This run uses the ASAP7 PDK with modified .lib files. The gates' delay, capacitance and power values were changed, so the results differ from those of the original ASAP7. The other PDK files (.lef, .gds, wire RC) are unchanged.

==> config.mk <==
export PLATFORM = asap7
export DESIGN_NAME = pipe_ctrl_flat
export DESIGN_NICKNAME = d
export VERILOG_FILES = /design/src/rtl/pipe_ctrl_if.sv /design/src/rtl/pipe_ctrl.sv /design/src/flat_wrapper.sv
export SDC_FILE = /design/constraint.sdc
export NUM_CORES = 1
export LEC_CHECK = 0
export ABC_AREA = 1
export BUFFER_PORTS_ARGS = -buffer_cell BUFx4_ASAP7_75t_R
export CORE_ASPECT_RATIO = 1.5
export CORE_MARGIN = 1.2
export CORE_UTILIZATION = 55
export CORNER = TC
export DETAILED_ROUTE_END_ITERATION = 8
export PLACE_DENSITY = 0.84
export SYNTH_ARGS = -nofsm -noshare
export SYNTH_HDL_FRONTEND = slang
export SYNTH_SLANG_ARGS = --single-unit
export TC_NLDM_LIB_FILES = /design/modified/asap7sc7p5t_AO_RVT_TT_nldm_211120.lib /design/modified/asap7sc7p5t_INVBUF_RVT_TT_nldm_220122.lib /design/modified/asap7sc7p5t_OA_RVT_TT_nldm_211120.lib /design/modified/asap7sc7p5t_SIMPLE_RVT_TT_nldm_211120.lib /design/modified/asap7sc7p5t_SEQ_RVT_TT_nldm_220123.lib
export TNS_END_PERCENT = 100
==> constraint.sdc <==
# times in ps, capacitances in fF
create_clock -name clk -period 380 [get_ports clk]
set_input_delay 95 -clock clk [delete_from_list [all_inputs] [get_ports clk]]
set_output_delay 95 -clock clk [all_outputs]
set_load 2 [all_outputs]
==> src/rtl/pipe_ctrl_if.sv <==
// pipe_ctrl_if: bundle between the fetch unit / pipelined datapath and the
// pipelined controller.
//   master : fetch side, drives ins_valid/ins, consumes all control outputs
//   slave  : pipe_ctrl, consumes the IF/ID instruction, drives control
// Signals:
//   ins_valid, ins[31:0]        fetched instruction from the IF/ID register
//   ins_ready                   decode accepts ins (low = hold PC and IF/ID)
//   ex_valid, ex_alu_sel, ex_alu_code, jr_taken   EX-stage control
//   mem_wen, mem_valid          MEM-stage control
//   wb_reg_wen, wb_dmem_alu, wb_reg_addr          WB-stage control
//   stall_cnt                   saturating load-use stall counter
interface pipe_ctrl_if #(
    parameter int ALU_CODE_W = 5,
    parameter int CNT_W      = 16
);
    logic                  ins_valid;
    logic [31:0]           ins;
    logic                  ins_ready;
    logic                  ex_valid;
    logic                  ex_alu_sel;
    logic [ALU_CODE_W-1:0] ex_alu_code;
    logic                  jr_taken;
    logic                  mem_wen;
    logic                  mem_valid;
    logic                  wb_reg_wen;
    logic                  wb_dmem_alu;
    logic [4:0]            wb_reg_addr;
    logic [CNT_W-1:0]      stall_cnt;

    modport master (
        output ins_valid, ins,
        input  ins_ready, ex_valid, ex_alu_sel, ex_alu_code, jr_taken,
               mem_wen, mem_valid, wb_reg_wen, wb_dmem_alu, wb_reg_addr,
               stall_cnt
    );

    modport slave (
        input  ins_valid, ins,
        output ins_ready, ex_valid, ex_alu_sel, ex_alu_code, jr_taken,
               mem_wen, mem_valid, wb_reg_wen, wb_dmem_alu, wb_reg_addr,
               stall_cnt
    );
endinterface

==> src/rtl/pipe_ctrl.sv <==
// pipe_ctrl: pipelined MIPS controller. Decodes the IF/ID instruction and
// carries its control through registered EX, MEM and WB stages. Detects
// load-use hazards (one-cycle fetch hold plus bubble into EX) and squashes
// the instruction accepted while a valid jr sits in EX.
// Ports:
//   clk   rising-edge clock
//   rst   synchronous, active-high reset (drops all in-flight instructions)
//   bus   pipe_ctrl_if.slave (instruction in, stage control out)
// Parameters:
//   ALU_CODE_W  width of ALU code fields, must be >= 5
//   CNT_W       width of the stall counter
// Build option:
//   PIPE_CTRL_DELAY_SLOT_EN  branch-delay-slot semantics: the instruction
//   after jr executes normally and the flush logic is compiled out.
module pipe_ctrl #(
    parameter int ALU_CODE_W = 5,
    parameter int CNT_W      = 16
) (
    input logic        clk,
    input logic        rst,
    pipe_ctrl_if.slave bus
);
    typedef struct packed {
        logic       reg_wen;
        logic       dmem_alu;
        logic [4:0] reg_addr;
    } wb_t;

    typedef struct packed {
        logic mem_wen;
        wb_t  wb;
    } mem_t;

    // alu_code is the MSB field so the bubble constant below stays simple
    typedef struct packed {
        logic [ALU_CODE_W-1:0] alu_code;
        logic                  alu_sel;
        logic                  is_lw;
        logic                  is_jr;
        mem_t                  mem;
    } ex_t;

    localparam ex_t EX_BUBBLE =
        ex_t'({ALU_CODE_W'(12), {($bits(ex_t) - ALU_CODE_W){1'b0}}});

    function automatic logic [ALU_CODE_W-1:0] ac(input int c);
        return ALU_CODE_W'(c);
    endfunction

    ex_t              ex_q;
    mem_t             mem_q;
    wb_t              wb_q;
    logic [2:1]       vld_pipe;     // [1] = EX valid, [2] = MEM valid
    logic [CNT_W-1:0] stall_cnt_q;

    // ---------------- decode ----------------
    logic [5:0] opcode, funct;
    logic [4:0] rs, rt, rd;
    ex_t        dec;
    logic       dec_ok, use_rs, use_rt;

    assign opcode = bus.ins[31:26];
    assign rs     = bus.ins[25:21];
    assign rt     = bus.ins[20:16];
    assign rd     = bus.ins[15:11];
    assign funct  = bus.ins[5:0];

    always_comb begin
        dec    = EX_BUBBLE;
        dec_ok = 1'b0;
        use_rs = 1'b0;
        use_rt = 1'b0;
        if (bus.ins != 32'h0) begin
            if (opcode == 6'h00) begin
                dec_ok              = 1'b1;
                dec.mem.wb.reg_wen  = 1'b1;
                dec.mem.wb.reg_addr = rd;
                use_rs              = 1'b1;
                use_rt              = 1'b1;
                case (funct)
                    6'h20: dec.alu_code = ac(0);
                    6'h21: dec.alu_code = ac(1);
                    6'h22: dec.alu_code = ac(2);
                    6'h23: dec.alu_code = ac(3);
                    6'h24: dec.alu_code = ac(4);
                    6'h25: dec.alu_code = ac(5);
                    6'h27: dec.alu_code = ac(6);
                    6'h2A: dec.alu_code = ac(7);
                    // shifts take their amount from shamt, so rs is not read
                    6'h00: begin dec.alu_code = ac(8);  use_rs = 1'b0; end
                    6'h02: begin dec.alu_code = ac(9);  use_rs = 1'b0; end
                    6'h03: begin dec.alu_code = ac(10); use_rs = 1'b0; end
                    6'h08: begin
                        dec.alu_code       = ac(11);
                        dec.is_jr          = 1'b1;
                        dec.mem.wb.reg_wen = 1'b0;
                        use_rt             = 1'b0;
                    end
                    default: begin
                        dec    = EX_BUBBLE;
                        dec_ok = 1'b0;
                        use_rs = 1'b0;
                        use_rt = 1'b0;
                    end
                endcase
            end else begin
                dec_ok              = 1'b1;
                dec.alu_sel         = 1'b1;
                dec.mem.wb.reg_wen  = 1'b1;
                dec.mem.wb.reg_addr = rt;
                use_rs              = 1'b1;
                case (opcode)
                    6'h0C: dec.alu_code = ac(13);
                    6'h0D: dec.alu_code = ac(14);
                    6'h0A: dec.alu_code = ac(15);
                    6'h08: dec.alu_code = ac(16);
                    6'h09: dec.alu_code = ac(17);
                    6'h0F: begin dec.alu_code = ac(20); use_rs = 1'b0; end
                    6'h23: begin
                        dec.alu_code        = ac(18);
                        dec.is_lw           = 1'b1;
                        dec.mem.wb.dmem_alu = 1'b1;
                    end
                    6'h2B: begin
                        dec.alu_code       = ac(19);
                        dec.mem.mem_wen    = 1'b1;
                        dec.mem.wb.reg_wen = 1'b0;
                        use_rt             = 1'b1;
                    end
                    default: begin
                        dec    = EX_BUBBLE;
                        dec_ok = 1'b0;
                        use_rs = 1'b0;
                    end
                endcase
            end
            // $0 is hardwired; never request a write to it
            if (dec.mem.wb.reg_addr == 5'd0)
                dec.mem.wb.reg_wen = 1'b0;
        end
    end

    // ---------------- hazard / flush ----------------
    logic ex_lw_hit, hazard, jr_taken, take;

    // lw in EX always carries its rt in reg_addr
    assign ex_lw_hit = vld_pipe[1] && ex_q.is_lw && (ex_q.mem.wb.reg_addr != 5'd0);
    assign hazard    = bus.ins_valid && ex_lw_hit &&
                       ((use_rs && (rs == ex_q.mem.wb.reg_addr)) ||
                        (use_rt && (rt == ex_q.mem.wb.reg_addr)));
    assign jr_taken  = vld_pipe[1] && ex_q.is_jr;

`ifdef PIPE_CTRL_DELAY_SLOT_EN
    assign bus.ins_ready = rst || !hazard;
    assign take          = bus.ins_valid && bus.ins_ready;
`else
    // A jr in EX never coexists with a lw in EX, but flush still wins.
    logic flush;
    assign flush         = jr_taken;
    assign bus.ins_ready = rst || flush || !hazard;
    assign take          = bus.ins_valid && bus.ins_ready && !flush;
`endif

    // ---------------- stage registers ----------------
    always_ff @(posedge clk) begin
        if (rst) begin
            ex_q        <= EX_BUBBLE;
            mem_q       <= '0;
            wb_q        <= '0;
            vld_pipe    <= '0;
            stall_cnt_q <= '0;
        end else begin
            ex_q     <= take ? dec : EX_BUBBLE;
            mem_q    <= ex_q.mem;
            wb_q     <= mem_q.wb;
            vld_pipe <= {vld_pipe[1], take && dec_ok};
            if (bus.ins_valid && !bus.ins_ready && !(&stall_cnt_q))
                stall_cnt_q <= stall_cnt_q + 1'b1;
        end
    end

    assign bus.ex_valid    = vld_pipe[1];
    assign bus.ex_alu_sel  = ex_q.alu_sel;
    assign bus.ex_alu_code = ex_q.alu_code;
    assign bus.jr_taken    = jr_taken;
    assign bus.mem_valid   = vld_pipe[2];
    assign bus.mem_wen     = mem_q.mem_wen;
    assign bus.wb_reg_wen  = wb_q.reg_wen;
    assign bus.wb_dmem_alu = wb_q.dmem_alu;
    assign bus.wb_reg_addr = wb_q.reg_addr;
    assign bus.stall_cnt   = stall_cnt_q;
endmodule

==> src/flat_wrapper.sv <==
// flat-port wrapper written by rule: the top's interface ports become plain ports
module pipe_ctrl_flat 
#(
    parameter int ALU_CODE_W = 5,
    parameter int CNT_W      = 16
)
  (clk, rst, bus_ins_valid, bus_ins, bus_ins_ready, bus_ex_valid, bus_ex_alu_sel, bus_ex_alu_code, bus_jr_taken, bus_mem_wen, bus_mem_valid, bus_wb_reg_wen, bus_wb_dmem_alu, bus_wb_reg_addr, bus_stall_cnt);
  pipe_ctrl_if #(.ALU_CODE_W(ALU_CODE_W), .CNT_W(CNT_W)) bus_i ();
  input logic clk;
  input logic rst;
  input wire logic [$bits(bus_i.ins_valid)-1:0] bus_ins_valid;
  input wire logic [$bits(bus_i.ins)-1:0] bus_ins;
  output wire logic [$bits(bus_i.ins_ready)-1:0] bus_ins_ready;
  output wire logic [$bits(bus_i.ex_valid)-1:0] bus_ex_valid;
  output wire logic [$bits(bus_i.ex_alu_sel)-1:0] bus_ex_alu_sel;
  output wire logic [$bits(bus_i.ex_alu_code)-1:0] bus_ex_alu_code;
  output wire logic [$bits(bus_i.jr_taken)-1:0] bus_jr_taken;
  output wire logic [$bits(bus_i.mem_wen)-1:0] bus_mem_wen;
  output wire logic [$bits(bus_i.mem_valid)-1:0] bus_mem_valid;
  output wire logic [$bits(bus_i.wb_reg_wen)-1:0] bus_wb_reg_wen;
  output wire logic [$bits(bus_i.wb_dmem_alu)-1:0] bus_wb_dmem_alu;
  output wire logic [$bits(bus_i.wb_reg_addr)-1:0] bus_wb_reg_addr;
  output wire logic [$bits(bus_i.stall_cnt)-1:0] bus_stall_cnt;
  assign bus_i.ins_valid = bus_ins_valid;
  assign bus_i.ins = bus_ins;
  assign bus_ins_ready = bus_i.ins_ready;
  assign bus_ex_valid = bus_i.ex_valid;
  assign bus_ex_alu_sel = bus_i.ex_alu_sel;
  assign bus_ex_alu_code = bus_i.ex_alu_code;
  assign bus_jr_taken = bus_i.jr_taken;
  assign bus_mem_wen = bus_i.mem_wen;
  assign bus_mem_valid = bus_i.mem_valid;
  assign bus_wb_reg_wen = bus_i.wb_reg_wen;
  assign bus_wb_dmem_alu = bus_i.wb_dmem_alu;
  assign bus_wb_reg_addr = bus_i.wb_reg_addr;
  assign bus_stall_cnt = bus_i.stall_cnt;
  pipe_ctrl #(.ALU_CODE_W(ALU_CODE_W), .CNT_W(CNT_W)) u_core (.clk(clk), .rst(rst), .bus(bus_i));
endmodule
==> asap7_excerpts/config.mk <==
# Excerpt of asap7/config.mk
# The design's config.mk overrides what is set with ?=.
export DONT_USE_CELLS          = *x1p*_ASAP7* *xp*_ASAP7*
export DONT_USE_CELLS          += SDF* ICG*
export MIN_ROUTING_LAYER       ?= M2
export MIN_CLK_ROUTING_LAYER   ?= M4
export MAX_ROUTING_LAYER       ?= M7
==> asap7_excerpts/tech.lef <==
# Excerpt of asap7/lef/asap7_tech_1x_201209.lef
LAYER M2
  TYPE ROUTING ;
  DIRECTION HORIZONTAL ;
  WIDTH 0.018 ;
  PITCH 0.045 0.036 ;
END M2
LAYER M3
  TYPE ROUTING ;
  DIRECTION VERTICAL ;
  PITCH 0.036 ;
  WIDTH 0.018 ;
END M3
LAYER M4
  TYPE ROUTING ;
  DIRECTION HORIZONTAL ;
  PITCH 0.048 ;
  WIDTH 0.024 ;
END M4
LAYER M5
  TYPE ROUTING ;
  DIRECTION VERTICAL ;
  PITCH 0.048 ;
  WIDTH 0.024 ;
END M5
LAYER M6
  TYPE ROUTING ;
  DIRECTION HORIZONTAL ;
  PITCH 0.064 ;
  WIDTH 0.032 ;
END M6
LAYER M7
  TYPE ROUTING ;
  DIRECTION VERTICAL ;
  PITCH 0.064 ;
  WIDTH 0.032 ;
  TYPE ROUTING ;
  DIRECTION VERTICAL ;
END M7
# Excerpt of asap7/lef/asap7sc7p5t_28_R_1x_220121a.lef
SITE asap7sc7p5t
  CLASS CORE ;
  SIZE 0.054 BY 0.270 ;
END asap7sc7p5t
==> asap7_excerpts/setRC.tcl <==
# Excerpt of asap7/setRC.tcl
# kohm/um and fF/um, for estimates until the routed wires are extracted.
set_layer_rc -layer M2 -resistance 4.62311E-02 -capacitance 1.84542E-01
set_layer_rc -layer M3 -resistance 3.63251E-02 -capacitance 1.53955E-01
set_layer_rc -layer M4 -resistance 2.03083E-02 -capacitance 1.89434E-01
set_layer_rc -layer M5 -resistance 1.93005E-02 -capacitance 1.71593E-01
set_layer_rc -layer M6 -resistance 1.18619E-02 -capacitance 1.76146E-01
set_layer_rc -layer M7 -resistance 1.25311E-02 -capacitance 1.47030E-01
set_wire_rc -signal -resistance 3.23151E-02 -capacitance 1.73323E-01
set_wire_rc -clock -resistance 5.13971E-02 -capacitance 1.44549E-01
==> asap7_excerpts/modified/cells.lib <==
/* Modified .lib (not the original ASAP7 values) */
/* Excerpt of the modified library that the flow read. It holds, for a selection of cell families,
   the type with the most instances after synthesis. Some cells of the worst setup path after
   synthesis are included. Delay tables are given for some arcs of that path, cut to the rows and
   columns near its slews and loads. The other tables are samples, cut to their first index points.
   Units and nominal conditions, the same in each file, are given once. Other cells, attributes and
   tables are omitted. */
/* /design/modified/asap7sc7p5t_AO_RVT_TT_nldm_211120.lib (modified) */
library (asap7sc7p5t_AO_RVT_TT_nldm_211120) {
  delay_model : table_lookup;
  capacitive_load_unit (1,ff);
  leakage_power_unit : "1pW";
  time_unit : "1ps";
  voltage_unit : "1V";
  nom_voltage : 0.7;
  lu_table_template (delay_template_7x7_x1) {
    variable_1 : input_net_transition;
    variable_2 : total_output_net_capacitance;
  }
  cell (AOI21x1_ASAP7_75t_R) {
    area : 0.11664;
    leakage_power () {
      value : 223.448;
    }
    pin (Y) {
      direction : output;
      function : "(!A1 * !B) + (!A2 * !B)";
      max_capacitance : 23.04;
      timing () {
        related_pin : "A1";
        timing_sense : negative_unate;
        timing_type : combinational;
        cell_rise (delay_template_7x7_x1) {
          index_1 ("5, 10");
          index_2 ("0.36, 0.72");
          values ( \
            "6.74367, 8.00482", \
            "7.77303, 9.02221" \
          );
        }
      }
    }
    pin (A1) {
      direction : input;
      capacitance : 1.05689;
    }
    pin (A2) {
      direction : input;
      capacitance : 0.915125;
    }
    pin (B) {
      direction : input;
      capacitance : 1.07765;
    }
  }
}
/* /design/modified/asap7sc7p5t_INVBUF_RVT_TT_nldm_220122.lib (modified) */
library (asap7sc7p5t_INVBUF_RVT_TT_nldm_211120) {
  lu_table_template (delay_template_7x7_x1) {
    variable_1 : input_net_transition;
    variable_2 : total_output_net_capacitance;
  }
  power_lut_template (power_template_7x7_x1) {
    variable_1 : input_transition_time;
    variable_2 : total_output_net_capacitance;
  }
  cell (BUFx12f_ASAP7_75t_R) {
    area : 0.26244;
    pin (Y) {
      direction : output;
      function : "A";
      max_capacitance : 368.64;
      timing () {
        related_pin : "A";
        timing_sense : positive_unate;
        timing_type : combinational;
        cell_rise (delay_template_7x7_x1) {
          index_1 ("40, 80");
          index_2 ("5.76, 11.52");
          values ( \
            "25.3126, 27.9794", \
            "32.0704, 34.8484" \
          );
        }
      }
    }
    pin (A) {
      direction : input;
      capacitance : 1.92116;
    }
  }
  cell (BUFx2_ASAP7_75t_R) {
    area : 0.0729;
    leakage_power () {
      value : 143.247;
    }
    pin (Y) {
      direction : output;
      function : "A";
      max_capacitance : 92.16;
    }
    pin (A) {
      direction : input;
      capacitance : 0.438109;
    }
  }
  cell (INVx1_ASAP7_75t_R) {
    area : 0.04374;
    leakage_power () {
      value : 53.7167;
    }
    pin (Y) {
      direction : output;
      function : "!A";
      max_capacitance : 46.08;
      internal_power () {
        related_pin : "A";
        rise_power (power_template_7x7_x1) {
          index_1 ("5, 10, 20");
          index_2 ("0.72, 1.44");
          values ( \
            "0.122792, 0.126005", \
            "0.117399, 0.12043", \
            "0.115509, 0.117425" \
          );
        }
      }
    }
    pin (A) {
      direction : input;
      capacitance : 0.743914;
    }
  }
  cell (INVx5_ASAP7_75t_R) {
    area : 0.10206;
    pin (Y) {
      direction : output;
      function : "!A";
      max_capacitance : 184.32;
      timing () {
        related_pin : "A";
        timing_sense : negative_unate;
        timing_type : combinational;
        cell_rise (delay_template_7x7_x1) {
          index_1 ("5, 10, 20, 40");
          index_2 ("2.88, 5.76");
          values ( \
            "3.34234, 4.6498", \
            "4.32456, 5.66517", \
            "5.7178, 7.49771", \
            "7.62449, 10.128" \
          );
        }
      }
    }
    pin (A) {
      direction : input;
      capacitance : 3.48899;
    }
  }
}
/* /design/modified/asap7sc7p5t_OA_RVT_TT_nldm_211120.lib (modified) */
library (asap7sc7p5t_OA_RVT_TT_nldm_211120) {
  lu_table_template (delay_template_7x7_x1) {
    variable_1 : input_net_transition;
    variable_2 : total_output_net_capacitance;
  }
  cell (OAI21x1_ASAP7_75t_R) {
    area : 0.11664;
    leakage_power () {
      value : 165.3;
    }
    pin (Y) {
      direction : output;
      function : "(!A1 * !A2) + (!B)";
      max_capacitance : 46.08;
      timing () {
        related_pin : "A1";
        timing_sense : negative_unate;
        timing_type : combinational;
        cell_rise (delay_template_7x7_x1) {
          index_1 ("5, 10");
          index_2 ("2.88, 5.76, 11.52");
          values ( \
            "17.8953, 28.5237, 49.7113", \
            "19.3976, 29.9917, 51.2151" \
          );
        }
      }
    }
    pin (A1) {
      direction : input;
      capacitance : 0.934416;
    }
    pin (A2) {
      direction : input;
      capacitance : 0.800097;
    }
    pin (B) {
      direction : input;
      capacitance : 1.05058;
    }
  }
}
/* /design/modified/asap7sc7p5t_SIMPLE_RVT_TT_nldm_211120.lib (modified) */
library (asap7sc7p5t_SIMPLE_RVT_TT_nldm_211120) {
  lu_table_template (delay_template_7x7_x1) {
    variable_1 : input_net_transition;
    variable_2 : total_output_net_capacitance;
  }
  power_lut_template (power_template_7x7_x1) {
    variable_1 : input_transition_time;
    variable_2 : total_output_net_capacitance;
  }
  cell (AND4x1_ASAP7_75t_R) {
    area : 0.10206;
    leakage_power () {
      value : 174.122;
    }
    pin (Y) {
      direction : output;
      function : "(A * B * C * D)";
      max_capacitance : 46.08;
      timing () {
        related_pin : "A";
        timing_sense : positive_unate;
        timing_type : combinational;
        cell_rise (delay_template_7x7_x1) {
          index_1 ("5, 10");
          index_2 ("0.72, 1.44");
          values ( \
            "24.5671, 28.415", \
            "25.62, 29.5009" \
          );
        }
      }
    }
    pin (A) {
      direction : input;
      capacitance : 0.671921;
    }
    pin (B) {
      direction : input;
      capacitance : 0.624349;
    }
    pin (C) {
      direction : input;
      capacitance : 0.620714;
    }
    pin (D) {
      direction : input;
      capacitance : 0.64159;
    }
  }
  cell (NAND2x1_ASAP7_75t_R) {
    area : 0.08748;
    leakage_power () {
      value : 136.853;
    }
    pin (Y) {
      direction : output;
      function : "(!A) + (!B)";
      max_capacitance : 46.08;
      timing () {
        related_pin : "B";
        timing_sense : negative_unate;
        timing_type : combinational;
        cell_fall (delay_template_7x7_x1) {
          index_1 ("5, 10");
          index_2 ("0.72, 1.44, 2.88");
          values ( \
            "4.89173, 6.49483, 9.6159", \
            "6.1078, 7.70587, 10.8109" \
          );
        }
      }
    }
    pin (A) {
      direction : input;
      capacitance : 0.92087;
    }
    pin (B) {
      direction : input;
      capacitance : 0.921008;
    }
  }
  cell (NOR2x1_ASAP7_75t_R) {
    area : 0.08748;
    leakage_power () {
      value : 126.377;
    }
    pin (Y) {
      direction : output;
      function : "(!A * !B)";
      max_capacitance : 46.08;
    }
    pin (A) {
      direction : input;
      capacitance : 0.991346;
    }
    pin (B) {
      direction : input;
      capacitance : 1.00701;
    }
  }
  cell (NOR2x2_ASAP7_75t_R) {
    area : 0.1458;
    pin (Y) {
      direction : output;
      function : "(!A * !B)";
      max_capacitance : 92.16;
      timing () {
        related_pin : "A";
        timing_sense : negative_unate;
        timing_type : combinational;
        cell_fall (delay_template_7x7_x1) {
          index_1 ("5, 10");
          index_2 ("1.44, 2.88, 5.76");
          values ( \
            "7.53599, 9.67113, 13.7799", \
            "8.98502, 11.0991, 15.2428" \
          );
        }
      }
    }
    pin (A) {
      direction : input;
      capacitance : 1.91148;
    }
    pin (B) {
      direction : input;
      capacitance : 2.03032;
    }
  }
  cell (OR2x2_ASAP7_75t_R) {
    area : 0.08748;
    pin (Y) {
      direction : output;
      function : "(A) + (B)";
      max_capacitance : 92.16;
      timing () {
        related_pin : "A";
        timing_sense : positive_unate;
        timing_type : combinational;
        cell_fall (delay_template_7x7_x1) {
          index_1 ("5, 10, 20");
          index_2 ("2.88, 5.76");
          values ( \
            "14.1645, 17.1729", \
            "14.8877, 17.9035", \
            "16.2684, 19.2821" \
          );
        }
      }
    }
    pin (A) {
      direction : input;
      capacitance : 0.440844;
    }
    pin (B) {
      direction : input;
      capacitance : 0.453065;
    }
  }
  cell (OR3x1_ASAP7_75t_R) {
    area : 0.08748;
    leakage_power () {
      value : 118.544;
    }
    pin (Y) {
      direction : output;
      function : "(A) + (B) + (C)";
      max_capacitance : 46.08;
      internal_power () {
        related_pin : "C";
        rise_power (power_template_7x7_x1) {
          index_1 ("5, 10");
          index_2 ("0.72, 1.44");
          values ( \
            "0.0840406, 0.0875568", \
            "0.080942, 0.0843929" \
          );
        }
      }
    }
    pin (A) {
      direction : input;
      capacitance : 0.514613;
    }
    pin (B) {
      direction : input;
      capacitance : 0.481164;
    }
    pin (C) {
      direction : input;
      capacitance : 0.481413;
    }
  }
  cell (XOR2x2_ASAP7_75t_R) {
    area : 0.16038;
    leakage_power () {
      value : 323.048;
    }
    pin (Y) {
      direction : output;
      function : "(A * !B) + (!A * B)";
      max_capacitance : 92.16;
      timing () {
        related_pin : "A";
        timing_sense : positive_unate;
        timing_type : combinational;
        when : "!B";
        cell_rise (delay_template_7x7_x1) {
          index_1 ("5, 10");
          index_2 ("1.44, 2.88");
          values ( \
            "18.5898, 21.7426", \
            "19.5633, 22.7139" \
          );
        }
      }
    }
    pin (A) {
      direction : input;
      capacitance : 0.920837;
    }
    pin (B) {
      direction : input;
      capacitance : 0.972031;
    }
  }
}
/* /design/modified/asap7sc7p5t_SEQ_RVT_TT_nldm_220123.lib (modified) */
library (asap7sc7p5t_SEQ_RVT_TT_nldm_220123) {
  lu_table_template (delay_template_7x7) {
    variable_1 : input_net_transition;
    variable_2 : total_output_net_capacitance;
  }
  power_lut_template (passive_power_template_7x1) {
    variable_1 : input_transition_time;
  }
  cell (DFFHQNx1_ASAP7_75t_R) {
    area : 0.2916;
    leakage_power () {
      value : 264.198;
    }
    pin (QN) {
      direction : output;
      function : "IQN";
      max_capacitance : 46.08;
      timing () {
        related_pin : "CLK";
        timing_sense : non_unate;
        timing_type : rising_edge;
        cell_rise (delay_template_7x7) {
          index_1 ("5, 10, 20");
          index_2 ("0.72, 1.44");
          values ( \
            "28.1314, 31.0551", \
            "29.1668, 32.0938", \
            "31.1218, 34.0496" \
          );
        }
      }
    }
    pin (CLK) {
      direction : input;
      capacitance : 0.427262;
      internal_power () {
        when : "(!D * !QN)";
        fall_power (passive_power_template_7x1) {
          index_1 ("5, 10, 20");
          values ( \
            "0.665651, 0.66167, 0.654827" \
          );
        }
      }
    }
    pin (D) {
      direction : input;
      capacitance : 0.50294;
    }
    ff (IQN,IQNN) {
      clocked_on : "CLK";
      next_state : "!D";
    }
  }
}
Results with the modified .lib:
==> The excerpt's cells in the synthesized netlist <==
{ "synth_cell_usage": {"columns": ["cell_type", "count", "area_um2"], "rows": [
  ["INVx1", 92, 4.024],
  ["OR3x1", 55, 4.811],
  ["DFFHQNx1", 48, 13.997],
  ["NAND2x1", 44, 3.849],
  ["NOR2x1", 33, 2.887],
  ["AOI21x1", 21, 2.449],
  ["OAI21x1", 17, 1.983],
  ["BUFx2", 14, 1.021],
  ["XOR2x2", 8, 1.283],
  ["OR2x2", 8, 0.700],
  ["AND4x1", 3, 0.306],
  ["BUFx12f", 1, 0.262],
  ["NOR2x2", 1, 0.146],
  ["INVx5", 1, 0.102],
  ["other types (15)", 46, 5.599],
  ["total", 392, 43.419]
]} }

==> Worst setup path after synthesis, arc by arc <==
OpenSTA, ideal clock, no wires.
{ "synth_launch": {"path_kind": "input to output", "input_arrival_ps": 95.0} }
{ "synth_arcs": {"columns": ["cell_type", "arc", "edge_in_out", "input_slew_ps", "load_cap_fF", "arc_delay_ps"], "rows": [
  ["OR2x2", "A->Y", "fall->fall", 0.0, 2.95, 13.5],
  ["OR3x1", "C->Y", "fall->fall", 8.6, 0.99, 15.9],
  ["BUFx6f", "A->Y", "fall->fall", 7.3, 7.44, 20.2],
  ["INVx5", "A->Y", "fall->rise", 13.3, 5.35, 6.1],
  ["NAND2x1", "B->Y", "rise->fall", 7.2, 0.48, 4.9],
  ["OR3x1", "C->Y", "fall->fall", 5.1, 1.43, 16.7],
  ["INVx2", "A->Y", "fall->rise", 8.9, 2.28, 5.3],
  ["NOR2x2", "A->Y", "rise->fall", 6.7, 0.92, 7.3],
  ["OAI21x1", "A1->Y", "fall->rise", 7.4, 6.17, 30.7],
  ["BUFx12f", "A->Y", "rise->rise", 56.9, 9.20, 29.8]
]} }
{ "synth_capture": {"arrival_ps": 245.4, "t_required_ps": 285.0, "path_slack_ps": 39.6} }

Results with the modified .lib:
==> results by group <==
Run status
  – Result of the run: finished, final reports clean

Setup path
  – Critical path data arrival time: 258 ps
  – Critical path capture point type: output port
  – Crit. Startpoint: bus_ins[26]
  – Highest net fanout along the worst path: 7
  – Worst Reg-to-Reg Cells: 11
  – Terminus of the critical flop-to-flop path: u_core.ex_q[2]$_SDFF_PP0_
  – Start-to-end type of the worst setup path: in2out
  – Reg2Reg Setup Slack: between 100 and 150 ps
  – Category of the worst setup path launch point: primary input
  – Worst endpoint required time: ~290 ps
  – Start of the worst register-to-register path: u_core.ex_q[3]$_SDFF_PP0_

Global routing
  – Maximum number of pins on one net before global-route repair: 32
  – GRT M3 Usage: a little under a fifth
  – Via count of the first global-routing pass: 3195
  – GRT M4 Usage: between 2 and 2.5%
  – Residual overflow from global routing: 0
  – Wire length of the first global-routing pass: 1320 um
  – Overall track demand over capacity in global routing: a little under 8%
  – Most utilized layer in the global route result: M3
  – M2 usage in global routing: 13.4%

Route
  – Antenna viol nets, final: 0
  – Vias post-DR: around 3100
  – Mean routed wirelength per cell: approximately 1.5 um
  – Violation count after the first detailed-route iteration: 46
  – DRC violation count after routing: 0
  – Total Routed Length: roughly 780 um
  – DRT Pass-1 Iters: 4
  – Via/cell ratio: a little under 6

Place
  – Final weighted congestion in routability-driven placement: about 0.55
  – Area after detailed placement: about 51 um^2
  – Placement-stage worst setup slack: about 27 ps
  – Final HPWL DP: just under 700 um
  – IO buf count: 68

Clocking
  – Clock slew seen by the registers of the worst setup and hold paths: 44 ps
  – Clk Latency, worst-skew pair: 56 ps
  – Clock buffers created by TritonCTS: 5
  – Master cell of the clock root buffer: BUFx2_ASAP7_75t_R
  – Number of hold buffers added after cts: 0
  – Maximum root-to-sink buffer count: 2
  – Post-CTS setup buffer count: 0
  – Post-CTS sizing: 0
  – CTS tree: built
  – Clock H-tree levels: 2
  – CTS sink count: 48

Floorplan
  – Number of placed I/O pins: slightly below 70
  – Number of core rows: 39
  – Starting density of the core: between 50 and 60%
  – DIE HEIGHT: roughly 13 um
  – Placeable core region: approximately 76 um^2
  – Full die area: ~130 um^2
  – Die outline width: around 9.7 um

Logic synthesis
  – Number of storage elements in the synthesis netlist: between 40 and 50
  – Post-synthesis share of cell area spent on xor and xnor gates: 5.57%
  – Post-synthesis cell count: 392
  – Cell area after technology mapping: 43.4 um^2
  – Post-synthesis area per instance: around 0.11 um^2
  – Main combinational cell family by area after synthesis: simple AND/OR/NAND/NOR gates
  – Adder-Cell Fraction of Synth Area: 0%
  – Simple-gate share of the synthesized area: 33.9%
  – Post-synthesis compound-gate area fraction: around 15%
  – Net count after synthesis: ~430
  – Warning count from the yosys run: 1
  – Unique masters post-synth: 29
  – Sequential-to-total area share from yosys stat: around a third

Cells and area
  – Commonest cells after routing, fill and taps aside: INVx1_ASAP7_75t_R, BUFx4_ASAP7_75t_R, OR3x1_ASAP7_75t_R
  – Most common cell after layout, fill and taps aside: INVx1_ASAP7_75t_R
  – Post-route design area: approximately 52 um^2
  – Final core occ: ~69%
  – Signed area change from the synthesized netlist to the final layout: 20.3%
  – Area of the multi-input gates: around 24 um^2
  – Sequential cell area: 14.0 um^2
  – Diode count: 0
  – Proportion of layout cells with a drive suffix above 1: 24.3%
  – Post-layout net count: 486
  – Filler cell count: between 400 and 500

STA
  – Final critical delay including setup and external delays: around 350 ps
  – Setup-violating endpoint count in the final report: 0
  – RSZ-0062 raised after global routing: false
  – TNS Setup: 0 ps
  – Part of the cycle the worst path needs: 92.9%
  – Least-Margin Pin Slew: ~110 ps
  – Number of pins with negative max-slew slack in the final report: 0
  – PnR worst setup slack: 27.1 ps
  – Setup clock skew after layout: slightly above 5 ps
  – Upper clock frequency limit: 2830 MHz
  – Final hold violation count: 0
  – Slew headroom: about two thirds

Min path
  – Hold endpoint: u_core.bus.mem_wen$_SDFF_PP0_
  – Hold path depth: 1
  – Worst hold-check path type: reg2reg
  – Startpoint of the most critical hold path: u_core.ex_q[7]$_SDFF_PP0_

Power and ir drop
  – Sequential fraction of design power: between 50 and 60%
  – Switching fraction of total power: approximately 22%
  – Proportion of power drawn by combinational gates: 12.1%
  – Design internal power: ~240 uW
  – PnR Total Power: roughly 310 uW
  – Reported leakage power: around 0.06 uW
  – Max VDD drop: 3270 uV
  – Reported net switching power: roughly 67 uW
  – PwrDens: roughly 6000 nW/um^2
  – Clock power share: a little under a third

Flow run
  – Count of maximum capacitance violations: 0
## worst max path at each step
stage,to,slack (ps)
2_1_floorplan,bus_ins_ready,40
3_3_place_gp,bus_ins_ready,29
3_5_place_dp,bus_ins_ready,27
4_1_cts,bus_ins_ready,27
5_1_grt,bus_ins_ready,21
6_report,bus_ins_ready,27
## through the flow
stage               hold slack (ps)  cells
floorplan                      30.0    392
CTS                            25.3    530
detailed placement             30.4    522
finish                         24.5    530
global placement               30.0    522
global route                   26.3    530
## flip-flops by register name, indices dropped and copies added, names as in the netlist
name / cells
u_core.ex_q: 9
u_core.bus.ex_alu_sel: 1
u_core.bus.stall_cnt: 16
u_core.bus.mem_wen: 1
u_core.bus.wb_reg_addr: 5
u_core.bus.wb_reg_wen: 1
u_core.bus.ex_alu_code: 5
u_core.bus.wb_dmem_alu: 1
u_core.mem_q: 7
u_core.vld_pipe: 2
## logic make-up (layout without fill, tap and decap cells)
logic type                count (synthesis)  count (layout)
buffers and inverters                   113             173
and+or+nand+nor                         162             162
xor gates and xnor gates                 15              15
DFF                                      48              48
AOI/OAI and AO/OA                        54              54
## cell usage after synthesis
library cell,n,share of area [%]
INVx2_ASAP7_75t_R,2,0.27
XOR2x2_ASAP7_75t_R,8,3.0
INVx1_ASAP7_75t_R,92,9.3
XNOR2x1_ASAP7_75t_R,1,0.40
OR2x2_ASAP7_75t_R,8,1.6
NOR2x1_ASAP7_75t_R,33,6.6
XNOR2x2_ASAP7_75t_R,6,2.2
NOR2x2_ASAP7_75t_R,1,0.34
BUFx2_ASAP7_75t_R,14,2.4
OAI22x1_ASAP7_75t_R,4,1.3
NAND3x1_ASAP7_75t_R,3,1.1
OA21x2_ASAP7_75t_R,2,0.47
AO21x1_ASAP7_75t_R,4,0.81
AO22x1_ASAP7_75t_R,2,0.60
DFFHQNx1_ASAP7_75t_R,48,32
BUFx12f_ASAP7_75t_R,1,0.60
OR3x1_ASAP7_75t_R,55,11
OAI21x1_ASAP7_75t_R,17,4.6
INVx5_ASAP7_75t_R,1,0.24
NAND2x1_ASAP7_75t_R,44,8.9
OA211x2_ASAP7_75t_R,2,0.54
AOI22x1_ASAP7_75t_R,2,0.67
BUFx3_ASAP7_75t_R,1,0.20
AND4x1_ASAP7_75t_R,3,0.71
BUFx6f_ASAP7_75t_R,2,0.67
OR4x1_ASAP7_75t_R,13,3.1
AOI21x1_ASAP7_75t_R,21,5.6
AND2x2_ASAP7_75t_R,1,0.20
NAND2x2_ASAP7_75t_R,1,0.34
## worst max-delay path, cell delays in order
cell and delay [ps]:
BUFx4_ASAP7_75t_R 24, INVx1_ASAP7_75t_R 8, NAND2x1_ASAP7_75t_R 8, OR3x1_ASAP7_75t_R 28, OR3x1_ASAP7_75t_R 18, OR3x1_ASAP7_75t_R 18
NAND3x1_ASAP7_75t_R 13, INVx1_ASAP7_75t_R 7, OAI21x1_ASAP7_75t_R 8, BUFx4_ASAP7_75t_R 29
## per-layer routing
metal	wire [um]	part of all wire (%)
M2	237	30
M4	63	8.0
M5	47	6.0
M3	436	56
M6	0	0
M7	0	0
## power groups by stage
stage	Sequential [uW]	Combinational, uW	Clock (uW)
after floorplan	182	23.6	0
after global placement	182	37.1	0
after detailed placement	182	37.6	0
after CTS	174	37.7	99.7
after global routing	174	39.3	103
final	174	37.5	98.1
## layout make-up
class                           instances  share of cell area, %
Multi-Input combinational cell        231                   45.0
Clock buffer                            7                   1.93
Tap cell                               78                   4.35
Sequential cell                        48                   26.8
Inverter                               95                   8.12
Timing Repair Buffer                   70                   13.6
Clock inverter                          1                  0.195
(Power assumes the default switching activity.)
